<file path="config.mk">
export PLATFORM = ihp-sg13g2
export DESIGN_NAME = mult_result_buffer
export DESIGN_NICKNAME = d
export VERILOG_FILES = /design/src/rtl/mult_result_buffer.sv
export SDC_FILE = /design/constraint.sdc
export NUM_CORES = 1
export LEC_CHECK = 0
export BUFFER_PORTS_ARGS = -buffer_cell sg13g2_buf_2
export CORE_UTILIZATION = 30
export DETAILED_ROUTE_END_ITERATION = 8
export GPL_ROUTABILITY_DRIVEN = 0
export HOLD_SLACK_MARGIN = 0.06
export SYNTH_ARGS = -nofsm -noshare
export SYNTH_HDL_FRONTEND = slang
export SYNTH_SLANG_ARGS = --single-unit
</file>
<file path="constraint.sdc">
create_clock -name clk -period 2.5 [get_ports clk]
set_input_delay 0.125 -clock clk [delete_from_list [all_inputs] [get_ports clk]]
set_output_delay 0.125 -clock clk [all_outputs]
set_load 0.02 [all_outputs]
</file>
<file path="src/rtl/mult_result_buffer.sv">
// mult_result_buffer
// Output-side flow control for the pipelined Wallace tree multiplier.
// The multiplier pipe is a fixed-latency register chain that cannot stall.
// This block issues operands only while a result slot is guaranteed. It
// tracks each issued product through the pipe with a valid shift register
// and captures it into a first-word-fall-through FIFO as it emerges.
//
// Ports
//   clk        clock, rising edge
//   rst        asynchronous active-low reset
//   in_valid   producer has operands this cycle
//   in_ready   block grants issue this cycle
//   issue      in_valid & in_ready; operands enter the multiplier pipe
//   res_data   multiplier pipe output
//   out_valid  FIFO head holds a product
//   out_ready  consumer accepts the head this cycle
//   out_data   FIFO head product
//   fifo_count entries held in the FIFO
//   inflight   products issued but not yet captured
module mult_result_buffer #(
  parameter int WIDTH   = 10,
  parameter int LATENCY = 5,
  parameter int DEPTH   = 8
) (
  input  logic                       clk,
  input  logic                       rst,
  input  logic                       in_valid,
  output logic                       in_ready,
  output logic                       issue,
  input  logic [WIDTH-1:0]           res_data,
  output logic                       out_valid,
  input  logic                       out_ready,
  output logic [WIDTH-1:0]           out_data,
  output logic [$clog2(DEPTH+1)-1:0] fifo_count,
  output logic [$clog2(DEPTH+1)-1:0] inflight
);

  localparam int CW = $clog2(DEPTH+1);
  localparam int AW = $clog2(DEPTH);

  logic [LATENCY-1:0] vld;
  logic [AW-1:0]      wr_ptr;
  logic [AW-1:0]      rd_ptr;
  logic [WIDTH-1:0]   mem [DEPTH];
  logic               capture;
  logic               pop;
  logic [CW:0]        credit_used;

  // Every issued product owns either a pipe slot or a FIFO entry, so the
  // sum of registered counts is the committed FIFO occupancy. Issuing only
  // while it is below DEPTH makes FIFO overflow impossible.
  assign credit_used = {1'b0, fifo_count} + {1'b0, inflight};
  assign in_ready    = rst & (credit_used < (CW+1)'(DEPTH));
  assign issue       = in_valid & in_ready;

  assign capture   = vld[LATENCY-1];
  assign out_valid = (fifo_count != '0);
  assign pop       = out_valid & out_ready;
  assign out_data  = mem[rd_ptr];

  // Stage boundary: valid shadow of the multiplier pipe and all counters
  always_ff @(posedge clk or negedge rst) begin
    if (!rst) begin
      vld        <= '0;
      inflight   <= '0;
      fifo_count <= '0;
      wr_ptr     <= '0;
      rd_ptr     <= '0;
    end else begin
      vld[0] <= issue;
      for (int k = 1; k < LATENCY; k++) begin
        vld[k] <= vld[k-1];
      end

      case ({issue, capture})
        2'b10:   inflight <= inflight + CW'(1);
        2'b01:   inflight <= inflight - CW'(1);
        default: inflight <= inflight;
      endcase

      case ({capture, pop})
        2'b10:   fifo_count <= fifo_count + CW'(1);
        2'b01:   fifo_count <= fifo_count - CW'(1);
        default: fifo_count <= fifo_count;
      endcase

      // DEPTH is a power of two, so pointer overflow is the modulo wrap.
      if (capture) wr_ptr <= wr_ptr + AW'(1);
      if (pop)     rd_ptr <= rd_ptr + AW'(1);
    end
  end

  // Stage boundary: FIFO storage, data only, never reset
  always_ff @(posedge clk) begin
    if (capture) mem[wr_ptr] <= res_data;
  end

endmodule

</file>
### Word-level counts from Yosys, hierarchy flattened

Memories as Yosys holds them, arrays and structs flattened.
Cells that the tools add are included.

* memories: 1
* memory bits (read-only): 0
* output and inout bits: 21
* bits in registers: 19
* RAM bits: 80
* latch bits: 0

Memory list
* mem: words 8, bits a word 10, rd ports 1, clocked after memory_dff 0, wr ports 1, line 44 `logic [WIDTH-1:0] mem [DEPTH];`

* $lt $le $gt $ge: 1
* multiplexer cells: 4
* multiply operators: 0
* div/mod/pow operators: 0
* bitwise gates (word level): 3
* eq/ne operators: 4
* add/subtract/negate cells: 7
* reductions and logical operators: 3
* shifts and indexed selects: 0

Operators by type and width (count)
* $pmux 4 s2: 2
* $add 4x1->4 const B: 2
* $sub 4x1->4 const B: 2
* $add 3x1->3 const B: 2
* $add 4x4->5: 1
* $lt 5x4->1 const B: 1
* $eq 2x1->1 const B: 2
* $eq 2x2->1 const B: 2
* $reduce_bool 2->1: 2
* $reduce_bool 4->1: 1
* $and 1x1->1: 3
* $mux 1: 2

### Longest topological paths before layout

Gate-level depths: netlist of run 1.

* word-level depth: 6
* depth in mapped cells: 7
* mapped depth without buffers: 6

### Least setup slack after synthesis of run 1

Ideal clock, no wire load.

* path type: register -> register
* start point: register fifo_count[1]
* end point: register inflight[1]
* cell stages (with the launch flop): 8
* arrival time: 0.961 ns
* clock period less this slack: 1.090 ns
* library setup time: 0.128 ns
* path slack: 1.410 ns
* path through: dfrbpq_1 -> buf_8 -> a22oi_1 -> o21ai_1 -> a21o_2 -> inv_4 -> mux2_1 -> xnor2_1

* longest elaborated chain between the ends: 6

RTL lines
* from (decl): line 34 `output logic [$clog2(DEPTH+1)-1:0] fifo_count,`
* from (signal assigned): line 82 `2'b10: fifo_count <= fifo_count + CW'(1);`
* from (signal assigned): line 83 `2'b01: fifo_count <= fifo_count - CW'(1);`
* from (signal assigned): line 84 `default: fifo_count <= fifo_count;`
* $add 4x4->5 *: line 52 `assign credit_used = {1'b0, fifo_count} + {1'b0, inflight};`
* $lt 5x4->1 *: line 53 `assign in_ready = rst & (credit_used < (CW+1)'(DEPTH));`
* $and 1x1->1 *: line 53
* $and 1x1->1 *: line 54 `assign issue = in_valid & in_ready;`
* named net issue: line 29 `output logic issue,`
* $eq 2x1->1 / $eq 2x2->1 (equally long branches): line 75 `case ({issue, capture})`
* $pmux 4 s2 / $reduce_bool 2->1 (equally long branches)
* to (signal assigned): line 76 `2'b10: inflight <= inflight + CW'(1);`
* to (signal assigned): line 77 `2'b01: inflight <= inflight - CW'(1);`
* to (signal assigned): line 78 `default: inflight <= inflight;`
* to (decl): line 35 `output logic [$clog2(DEPTH+1)-1:0] inflight`

The timed path passes the listed nets; every way through them passes the cells marked *.
A chain may end at the register's enable or synchronous reset.

### Worst setup path in the final report of run 1

* start point: register rd_ptr[0]
* end point: output out_data[8]

* longest elaborated chain between the ends: 1

RTL lines
* from (decl): line 43 `logic [AW-1:0] rd_ptr;`
* from (signal assigned): line 89 `if (pop) rd_ptr <= rd_ptr + AW'(1);`
* $mem_v2 8x10
* to (decl): line 33 `output logic [WIDTH-1:0] out_data,`

No other way between the ends.

==> summary.md, run 1 <==
| Metric | Value |
|---|---|
| Max Cap Viol | 0 |
| Post-Syn Area | 0.00819 mm² |
| IO Pins | 35 |
| Initial antenna violation count | 0 |
| Hold WC Path Type | input pin to flip-flop |
| Metal4 Wirelength | 128 µm |
| Crit Reg-Reg Endpoint | mem[4][6]$_DFFE_PP_ |
| Share of layout cells above drive strength 1 | 12.1% |
| Cell Pwr Density | 462 mW/mm² |
| Fin util | 37.1% |
| Distinct cell type count after synthesis | 29 |
| Max_slew headroom | 69.9% |
| Clock Skew | 10.4 ps |
| Metal2 Wirelength | 7610 µm |
| DP Cell Count | 419 |
| Inserted Clock Buffers | 17 |
| Via Count | 2670 |
| Core ar. | 0.0268 mm² |
| Number of H-tree levels | 4 |
| Diodes inserted | 0 |
| Clock latency reported for the late side of the worst-skew pair | 300 ps |
| CP Data Arrival Time | 1620 ps |
| Slowest stage delay, CP | 420 ps |
| PortBufs | 34 |
| Longest Clk Path Bufs | 2 |
| Post-CTS Setup Inserts | 0 |
| Leading post-synthesis cells by cell area | dfrbpq_1 59%, mux2_1 20%, mux4_1 9.3% |
| Non-Filler Instances | 453 |
| Worst path cell trace | buf_1 > mux4_1 > mux2_1 > buf_2 |
| Clk sink count | 99 |
| Metal4 Use GR | 0% |
| Crit end category | output pin |
| Compound-Gate Fraction of Synth Area | 1.13% |
| Final slew viol count | 0 |
| Max-fanout violation count | 1 |
| Clock transition at path regs | 30 ps |
| Vias in the first global route | 3006 |
| Clk root buf | buf_8 |
| Worst path bufs/invs | 2 |
| Cts repair resizes | 0 |
| Syn Inst Count | 302 |
| Total die area | 0.0401 mm² |
| Busiest grt layer | Metal2 |
| Failing checks | max-fanout violations |
| Setup crit end | out_data[8] |
| Post-synthesis mux area share | 29.7% |
| GRT Metal3 Usage | 7.71% |
| Metal2 usage | 12.0% |
| Die Y | 200 µm |
| XOR/XNOR Fraction of Synth Area | 2.30% |
| Fillers | 1622 |
| Critical Path RT | 2380 ps |
| Hold WS | 67.6 ps |
| Synth top area share | 59.2% |
| Worst Setup SP | rd_ptr[0]$_DFFE_PN0P_ |
| Final WL | 13600 µm |
| CP top delay family | buffers and inverters |
| Main combinational cell family by area after synthesis | multiplexers |
| Worst Setup Path Type | flip-flop to output pin |
| Critical-path maximum fanout | 8 |
| Synth area leader | dfrbpq_1 |
| Sum Neg Setup Slack | 0 ps |
| Synth top cells by count | 99 x dfrbpq_1, 92 x mux2_1, 20 x mux4_1 |
| Post-DRT Antenna Nets | 0 |
| DRC viols | 0 |
| Simple-Gate Fraction of Synth Area | 5.18% |
| Via-per-instance ratio | 5.89 |
| #FFs+latches synth | 99 |
| Leak pwr | 1110 nW |
| First-pass GRT wire length | 21200 µm |
| CTS tree | done |
| RSZ-0062 raised after global routing | no |
| Area delta synth->final | 21.4% |
| Final critical-path share of the clock period | 69.9% |
| DRT iter0 DRCs | 121 |
| Tap cells | 0 |
| Status | finished with violations |
| Top-count cell post-synth | dfrbpq_1 |
| Die width | 200 µm |
| Largest net degree at the start of global routing | 17 |
| Max rail drop VDD | 3920 µV |
| Seq/Total Area, Yosys | 59.2% |
| Gr ovfl total | 0 |
| DP HPWL | 9850 µm |
| Initial Util | 30.6% |
| Row count | 43 |
| R2R depth | 4 |
| Global-route usage over all layers | 4.83% |
| WL/cell | 29.9 µm |
| Nets | 456 |
| Slew @ Worst Pin | 753 ps |
| Cell count along the critical path | 4 |
| Avg Cell Area, Syn | 27.1 µm² |
| Final min period | 1750 ps |
| Metal3 wire length | 5820 µm |
| Final Hold Vio Count | 0 |
| Critical R2R Launch | vld[4]$_DFF_PN0_ |
| Synth Warn # | 1 |
| CP max-delay cell | buf_1 |
| Final setup fails | 0 |
| Reg2Reg Setup Slack | 870 ps |
| Fmax | 572 MHz |
| Primary FF master, synth | dfrbpq_1 |
| Startpoint class of the critical path | flip-flop |
| DRT Pass-1 Iters | 4 |
## how the worst min path moves through the flow
stage | start | end | slack (ps) | depth (start not counted)
2_1_floorplan | vld[0]$_DFF_PN0_ | vld[1]$_DFF_PN0_ | 180 | 0
3_3_place_gp | vld[0]$_DFF_PN0_ | vld[1]$_DFF_PN0_ | 190 | 0
3_5_place_dp | vld[2]$_DFF_PN0_ | vld[3]$_DFF_PN0_ | 190 | 0
4_1_cts | rst | fifo_count[3]$_DFFE_PN0P_ | 60 | 1
5_1_grt | rst | inflight[2]$_DFFE_PN0P_ | 60 | 1
6_report | out_ready | rd_ptr[0]$_DFFE_PN0P_ | 70 | 3
## cells by family after synthesis
logic type,count (synthesis)
mux,112
flops,99
simple gates,47
buf+inv,21
xor+xnor,13
compound gates,9
other cells,1
## worst register-to-register path, delay by kind of cell, from the launching register on
kind / cells / stage delay (ps)
buf+inv: 2 / 450
flops: 1 / 240
simple gates: 1 / 620
mux: 1 / 210
## per-stage QoR
stage | worst slack, ps | power (mW) | cell area, µm²
finish | 753 | 4.59 | 9940
floorplan | 1410 | 2.98 | 8770
detailed placement | 820 | 3.18 | 9060
CTS | 712 | 4.64 | 9880
global placement | 833 | 3.17 | 9060
global route | 645 | 4.76 | 9940
## timing repair
action                                  CTS  global route
hold endpoints to repair                  0             8
hold buffers                              0             4
endpoints found under the setup margin    0             0
## registers in the layout, indices dropped and copies added, names as in the netlist
register / flops
rd_ptr: 3
mem: 80
wr_ptr: 3
fifo_count: 4
inflight: 4
vld: 5
## cell type report
class / count / area (µm²) / share of cell area [%]
Sequential cell: 99 / 4850 / 48.8
Multi-Input combinational cell: 181 / 3140 / 31.6
Clock buffer: 17 / 749 / 7.54
Tie cell: 80 / 581 / 5.84
Timing Repair Buffer: 59 / 526 / 5.29
Clock inverter: 13 / 70.8 / 0.712
Inverter: 4 / 27.2 / 0.274
## power by group
part	total, mW	internal [mW]	switching [mW]
clock network	1.45	0.973	0.478
logic	0.843	0.514	0.330
registers	2.30	2.22	0.0833
## metal layers
metal,vias to the layer above,share of wire (%)
Metal5,-,0
Metal1,1410,-
Metal2,1242,56
Metal3,18,43
Metal4,0,0.94
## cells in the final DEF (no fill, tap or decap), drive strengths merged
| cell | n |
|---|---|
| nand2 | 8 |
| a22oi | 3 |
| buf | 72 |
| o21ai | 2 |
| nor3 | 1 |
| nor2b | 4 |
| or2 | 1 |
| xnor2 | 12 |
| nand4 | 5 |
| nand3 | 5 |
| dlygate4sd3 | 4 |
| and3 | 1 |
| inv | 17 |
| xor2 | 1 |
| and2 | 2 |
| a21o | 1 |
| nand2b | 5 |
| tiehi | 80 |
| nor4 | 2 |
| a21oi | 3 |
| or4 | 1 |
| nor2 | 12 |
| dfrbpq | 99 |
| mux2 | 92 |
| mux4 | 20 |
(Power assumes the default switching activity.)
==> run 2: changes to the inputs <==
- clock period: 2.5 -> 1.7 ns (I/O delays scaled with it)
==> summary.md, run 2 (same netlist as run 1, synthesis figures left out) <==
| Metric | Value |
|---|---|
| Status | finished with violations |
| Failing checks | max-fanout violations |
| Largest regs | mem x80, vld x5 |
| First-pass GRT wire length | 20800 µm |
| CP Data Arrival Time | 1440 ps |
| Most frequent cells in the layout | 99 x dfrbpq_1, 92 x mux2_1, 80 x tiehi, 34 x buf_2, 22 x buf_1 |
| PortBufs | 34 |
| Max reg flops | 80 |
| Via-per-instance ratio | 5.59 |
| Area delta synth->final | 24.3% |
| Vias in the first global route | 2985 |
| Overall Power | 6.80 mW |
| Switching power | 1.32 mW |
| Leak pwr | 1100 nW |
| Max_slew headroom | 86.6% |
| Hold WC Path Type | input pin to flip-flop |
| Metal4 Wirelength | 27 µm |
| Metal3 wire length | 5900 µm |
| Clock power share | 31.4% |
| Critical Path RT | 1620 ps |
| Global-route usage over all layers | 4.73% |
| Max rail drop VDD | 7480 µV |
| Clk root buf | buf_8 |
| Metal2 Wirelength | 7320 µm |
| CTS tree | done |
| Gr ovfl total | 0 |
| Crit end category | output pin |
| Clk sink count | 99 |
| Internal power | 5.47 mW |
| Total die area | 0.0401 mm² |
| DRC viols | 0 |
| Cell Pwr Density | 668 mW/mm² |
| Final setup fails | 0 |
| Critical-path maximum fanout | 6 |
| DP HPWL | 9610 µm |
| Hold WS | 124 ps |
| Clock Skew | 18.9 ps |
| Post-CTS Setup Inserts | 0 |
| Clock latency reported for the late side of the worst-skew pair | 310 ps |
| Post-DRT Antenna Nets | 0 |
| Die width | 200 µm |
| DRT iter0 DRCs | 82 |
| Final Hold Vio Count | 0 |
| Final slew viol count | 0 |
| Largest net degree at the start of global routing | 17 |
| Reg with most FFs | mem |
| Part of the power in registers | 49.7% |
| Inserted Clock Buffers | 17 |
| Final critical-path share of the clock period | 89.9% |
| DRT Pass-1 Iters | 4 |
| Combinational fraction of design power | 18.8% |
| Number of H-tree levels | 4 |
| Nets | 470 |
| Tap cells | 0 |
| Initial Util | 30.6% |
| Slew @ Worst Pin | 335 ps |
| Longest Clk Path Bufs | 2 |
| Startpoint class of the critical path | flip-flop |
| Core ar. | 0.0268 mm² |
| Final WL | 13200 µm |
| Initial antenna violation count | 0 |
| RSZ-0062 raised after global routing | no |
| Die Y | 200 µm |
| Sw Share | 19.5% |
| Share of layout cells above drive strength 1 | 12.6% |
| Max Cap Viol | 0 |
| Row count | 43 |
| Diodes inserted | 0 |
| Commonest non-fill, non-tap cell in the layout | dfrbpq_1 |
| Final min period | 1530 ps |
| WL/cell | 28.4 µm |
| Sum Neg Setup Slack | 0 ps |
| Via Count | 2611 |
| Worst Setup Path Type | flip-flop to output pin |
| Clock transition at path regs | 30 ps |
| Fmax | 654 MHz |
| IO Pins | 35 |
| Max-fanout violation count | 1 |
| Fin util | 38.0% |
-- run 2: cell types whose count changed in the layout (fill, tap and decap cells not counted) --
cell and change:
buf_1 +1, buf_4 +1, buf_8 +3, dlygate4sd3_1 +9
-- run 2: final cells by class --
cell class,instances,area [µm²]
clock inverters,13,70.8
fillers,1620,16600
flip-flops and latches,99,4850
clock buffers,17,749
tie cells,80,581
inverters,4,27.2
multi-input cells,181,3140
repair buffers,73,766
-- run 2: path summary, 6_finish.rpt --
check / slack, ps / startpoint / cells past startpoint / to
max: 170 / fifo_count[3]$_DFFE_PN0P_ / 6 / issue
min: 120 / rst / 5 / inflight[2]$_DFFE_PN0P_
max reg2reg: 280 / fifo_count[3]$_DFFE_PN0P_ / 7 / inflight[1]$_DFFE_PN0P_
min reg2reg: 190 / vld[2]$_DFF_PN0_ / 0 / vld[3]$_DFF_PN0_
max in group asynchronous: 1290 / rst / 3 / wr_ptr[0]$_DFFE_PN0P_
min in group asynchronous: 190 / rst / 2 / inflight[2]$_DFFE_PN0P_
-- run 2: metrics by stage --
step / area, µm² / worst slack, ps / cells
global placement: 9150 / 454 / 424
floorplan: 8770 / 610 / 381
detailed placement: 9150 / 394 / 424
finish: 10200 / 172 / 467
global route: 10200 / 31.3 / 467
CTS: 10200 / 146 / 467
-- run 2: power groups by stage --
stage / combinational [mW] / clock, mW / sequential, mW
final: 1.28 / 2.14 / 3.38
after global routing: 1.37 / 2.27 / 3.40
after CTS: 1.30 / 2.18 / 3.39
after detailed placement: 1.28 / 0 / 3.42
after global placement: 1.28 / 0 / 3.41
after floorplan: 1.04 / 0 / 3.35
-- run 2: worst max-delay path: stages, from the launching register on --
cell	delay [ps]
dfrbpq_1	230
nor2_1	130
nand3_1	90
dlygate4sd3_1	390
a21o_2	160
inv_4	40
buf_2	100
-- run 2: repair_timing --
item                                   in CTS  in global routing
endpoints found under the hold margin      82                  0
resized for setup                           0                  0
hold buffers                               13                  0
-- run 2: routing by layer --
metal | GRT usage (%) | part of all wire (%) | vias to the layer above
Metal1 | - | - | 1442
Metal3 | 7.80 | 45 | 8
Metal5 | 0 | 0 | -
Metal2 | 11.5 | 55 | 1161
Metal4 | 0 | 0.20 | 0
==> run 3: changes to the inputs <==
- ABC_AREA: not set -> 1
==> summary.md, run 3 <==
| Metric | Value |
|---|---|
| Longest Clk Path Bufs | 2 |
| Inserted Clock Buffers | 17 |
| Final slew viol count | 0 |
| Crit end category | output pin |
| Startpoint class of the critical path | flip-flop |
| Critical Path RT | 1620 ps |
| Cell Pwr Density | 914 mW/mm² |
| DP HPWL | 11400 µm |
| Synth area leader | dfrbpq_1 |
| Final Hold Vio Count | 0 |
| Global-route usage over all layers | 5.14% |
| Die width | 202 µm |
| Max_slew headroom | 78.5% |
| WL/cell | 23.5 µm |
| Slowest stage delay, CP | 240 ps |
| Clk root buf | buf_8 |
| Share of layout cells above drive strength 1 | 11.8% |
| Clock Skew | 13.5 ps |
| Leak pwr | 1110 nW |
| Area delta synth->final | 21.5% |
| Placed cell areas | 0.00924 mm² |
| CP top delay family | buffers and inverters |
| Initial Util | 30.9% |
| Max Cap Viol | 0 |
| Core ar. | 0.0270 mm² |
| Sum Neg Setup Slack | 0 ps |
| Primary FF master, synth | dfrbpq_1 |
| Fillers | 1727 |
| PortBufs | 34 |
| Overall Power | 9.24 mW |
| Vias in the first global route | 3729 |
| Max rail drop VDD | 30900 µV |
| Max-fanout violation count | 1 |
| Number of H-tree levels | 4 |
| Syn Inst Count | 491 |
| Largest net degree at the start of global routing | 17 |
| Row count | 43 |
| Fmax | 644 MHz |
| IO Pins | 35 |
| Reg with most FFs | mem |
| Critical-path maximum fanout | 8 |
| Largest regs | mem x80, vld x5 |
| Commonest non-fill, non-tap cell in the layout | dfrbpq_1 |
| Seq/Total Area, Yosys | 58.2% |
| Avg Cell Area, Syn | 17.0 µm² |
| Most used cell, CP | buf_1 |
| Synth Warn # | 1 |
| Post-Syn Area | 0.00833 mm² |
| Slew @ Worst Pin | 538 ps |
| CP max-delay cell | buf_1 |
| DRC viols | 0 |
| Worst path cell trace | inv_1 > buf_1 > buf_1 > a221oi_1 > a21oi_1 > buf_2 |
| Final WL | 15100 µm |
| Total die area | 0.0406 mm² |
| Post-DRT Antenna Nets | 0 |
| Finished Cell Area | 0.0101 mm² |
| Diodes inserted | 0 |
| Via-per-instance ratio | 5.48 |
| Status | finished with violations |
| CP Data Arrival Time | 1470 ps |
| Hold WC Path Type | input pin to flip-flop |
| Final critical-path share of the clock period | 91.3% |
| Worst path bufs/invs | 4 |
| Area occupied by multi-input gates | 0.00304 mm² |
| Nets | 646 |
| Synth top cells by count | 99 x dfrbpq_1, 96 x nand2_1, 81 x o21ai_1 |
| Synth top area share | 58.2% |
| Distinct cell type count after synthesis | 29 |
| Hold WS | 87.7 ps |
| Clk sink count | 99 |
| Max reg flops | 80 |
| Clock transition at path regs | 30 ps |
| Gr ovfl total | 0 |
| Clock latency reported for the late side of the worst-skew pair | 300 ps |
| RSZ-0062 raised after global routing | no |
| Via Count | 3525 |
| Initial antenna violation count | 0 |
| Leading post-synthesis cells by cell area | dfrbpq_1 58%, o21ai_1 8.8%, nand2_1 8.4% |
| #FFs+latches synth | 99 |
| Worst Setup Path Type | flip-flop to output pin |
| DRT Pass-1 Iters | 4 |
| Top-count cell post-synth | dfrbpq_1 |
| DRT iter0 DRCs | 173 |
| CTS tree | done |
| Tap cells | 0 |
| First-pass GRT wire length | 23900 µm |
| Final min period | 1550 ps |
| Most frequent cells in the layout | 99 x dfrbpq_1, 96 x nand2_1, 81 x o21ai_1, 80 x tiehi, 49 x inv_1 |
| Sequential Area | 0.00485 mm² |
| Failing checks | max-fanout violations |
| Final setup fails | 0 |
| Die Y | 202 µm |
## run 3: changes by cell type in the layout (fill, tap and decap cells not counted), moves of 20 or more
| cell | before | now |
|---|---|---|
| a21oi_1 | 3 | 30 |
| inv_1 | 16 | 49 |
| mux2_1 | 92 | 10 |
| mux4_1 | 20 | 0 |
| nand2_1 | 8 | 96 |
| o21ai_1 | 2 | 81 |
## run 3: timing repair
action,CTS,global route
hold endpoints to repair,5,0
hold buffers,2,0
gates cloned,0,0
resized for setup,2,2
setup buffers,0,2
setup endpoints to repair,4,4
pin swaps,0,1
## run 3: layer usage
layer	track usage, %	wire (µm)
Metal2	12.4	8020
Metal3	8.59	6940
Metal4	0.0109	130
Metal5	0	0
## run 3: cells by family after synthesis
| kind of cell | Yosys count | share of synthesized area [%] |
|---|---|---|
| AND/OR/NAND/NOR | 163 | 15.6 |
| other | 1 | 0.0871 |
| AO/OA/AOI/OAI | 140 | 16.6 |
| multiplexers | 10 | 2.18 |
| buffers and inverters | 66 | 5.21 |
| flip-flops | 99 | 58.2 |
| XOR/XNOR | 12 | 2.09 |
## run 3: path summary, 6_finish.rpt
check	from	to	slack [ps]	depth (start not counted)
min in group asynchronous	rst	fifo_count[0]$_DFFE_PN0P_	380	2
worst max register to register	wr_ptr[0]$_DFFE_PN0P_	mem[7][2]$_DFFE_PP_	440	5
worst min register to register	vld[3]$_DFF_PN0_	vld[4]$_DFF_PN0_	190	0
worst min-delay path	out_ready	rd_ptr[0]$_DFFE_PN0P_	90	3
max in group asynchronous	rst	rd_ptr[2]$_DFFE_PN0P_	760	4
worst max-delay path	rd_ptr[1]$_DFFE_PN0P_	out_data[3]	150	6
## run 3: worst reg2reg max path, delay by kind of cell (launching register included)
kind            cells  stage delay, ps
flops               1             230
simple gates        3             610
buf+inv             1             240
compound gates      1              70
## run 3: final cells by class
class | instances | area share (%)
clock buffers | 17 | 7.41
clock inverters | 13 | 0.700
inverters | 38 | 2.12
multi-input cells | 325 | 30.1
flip-flops and latches | 99 | 47.9
tie cells | 80 | 5.74
repair buffers | 71 | 6.03
## run 3: metrics by stage
stage | util (%) | instances | worst slack [ps]
floorplan | - | 570 | 419
global placement | 34.2 | 609 | 354
detailed placement | 34.2 | 609 | 308
CTS | 37.4 | 641 | 73.6
global route | 37.5 | 643 | 20.2
finish | 37.5 | 643 | 148
## run 3: where the power goes
part | internal [mW] | switching, mW
Combinational | 1.01 | 1.38
Clock | 1.43 | 0.714
Sequential | 4.30 | 0.410
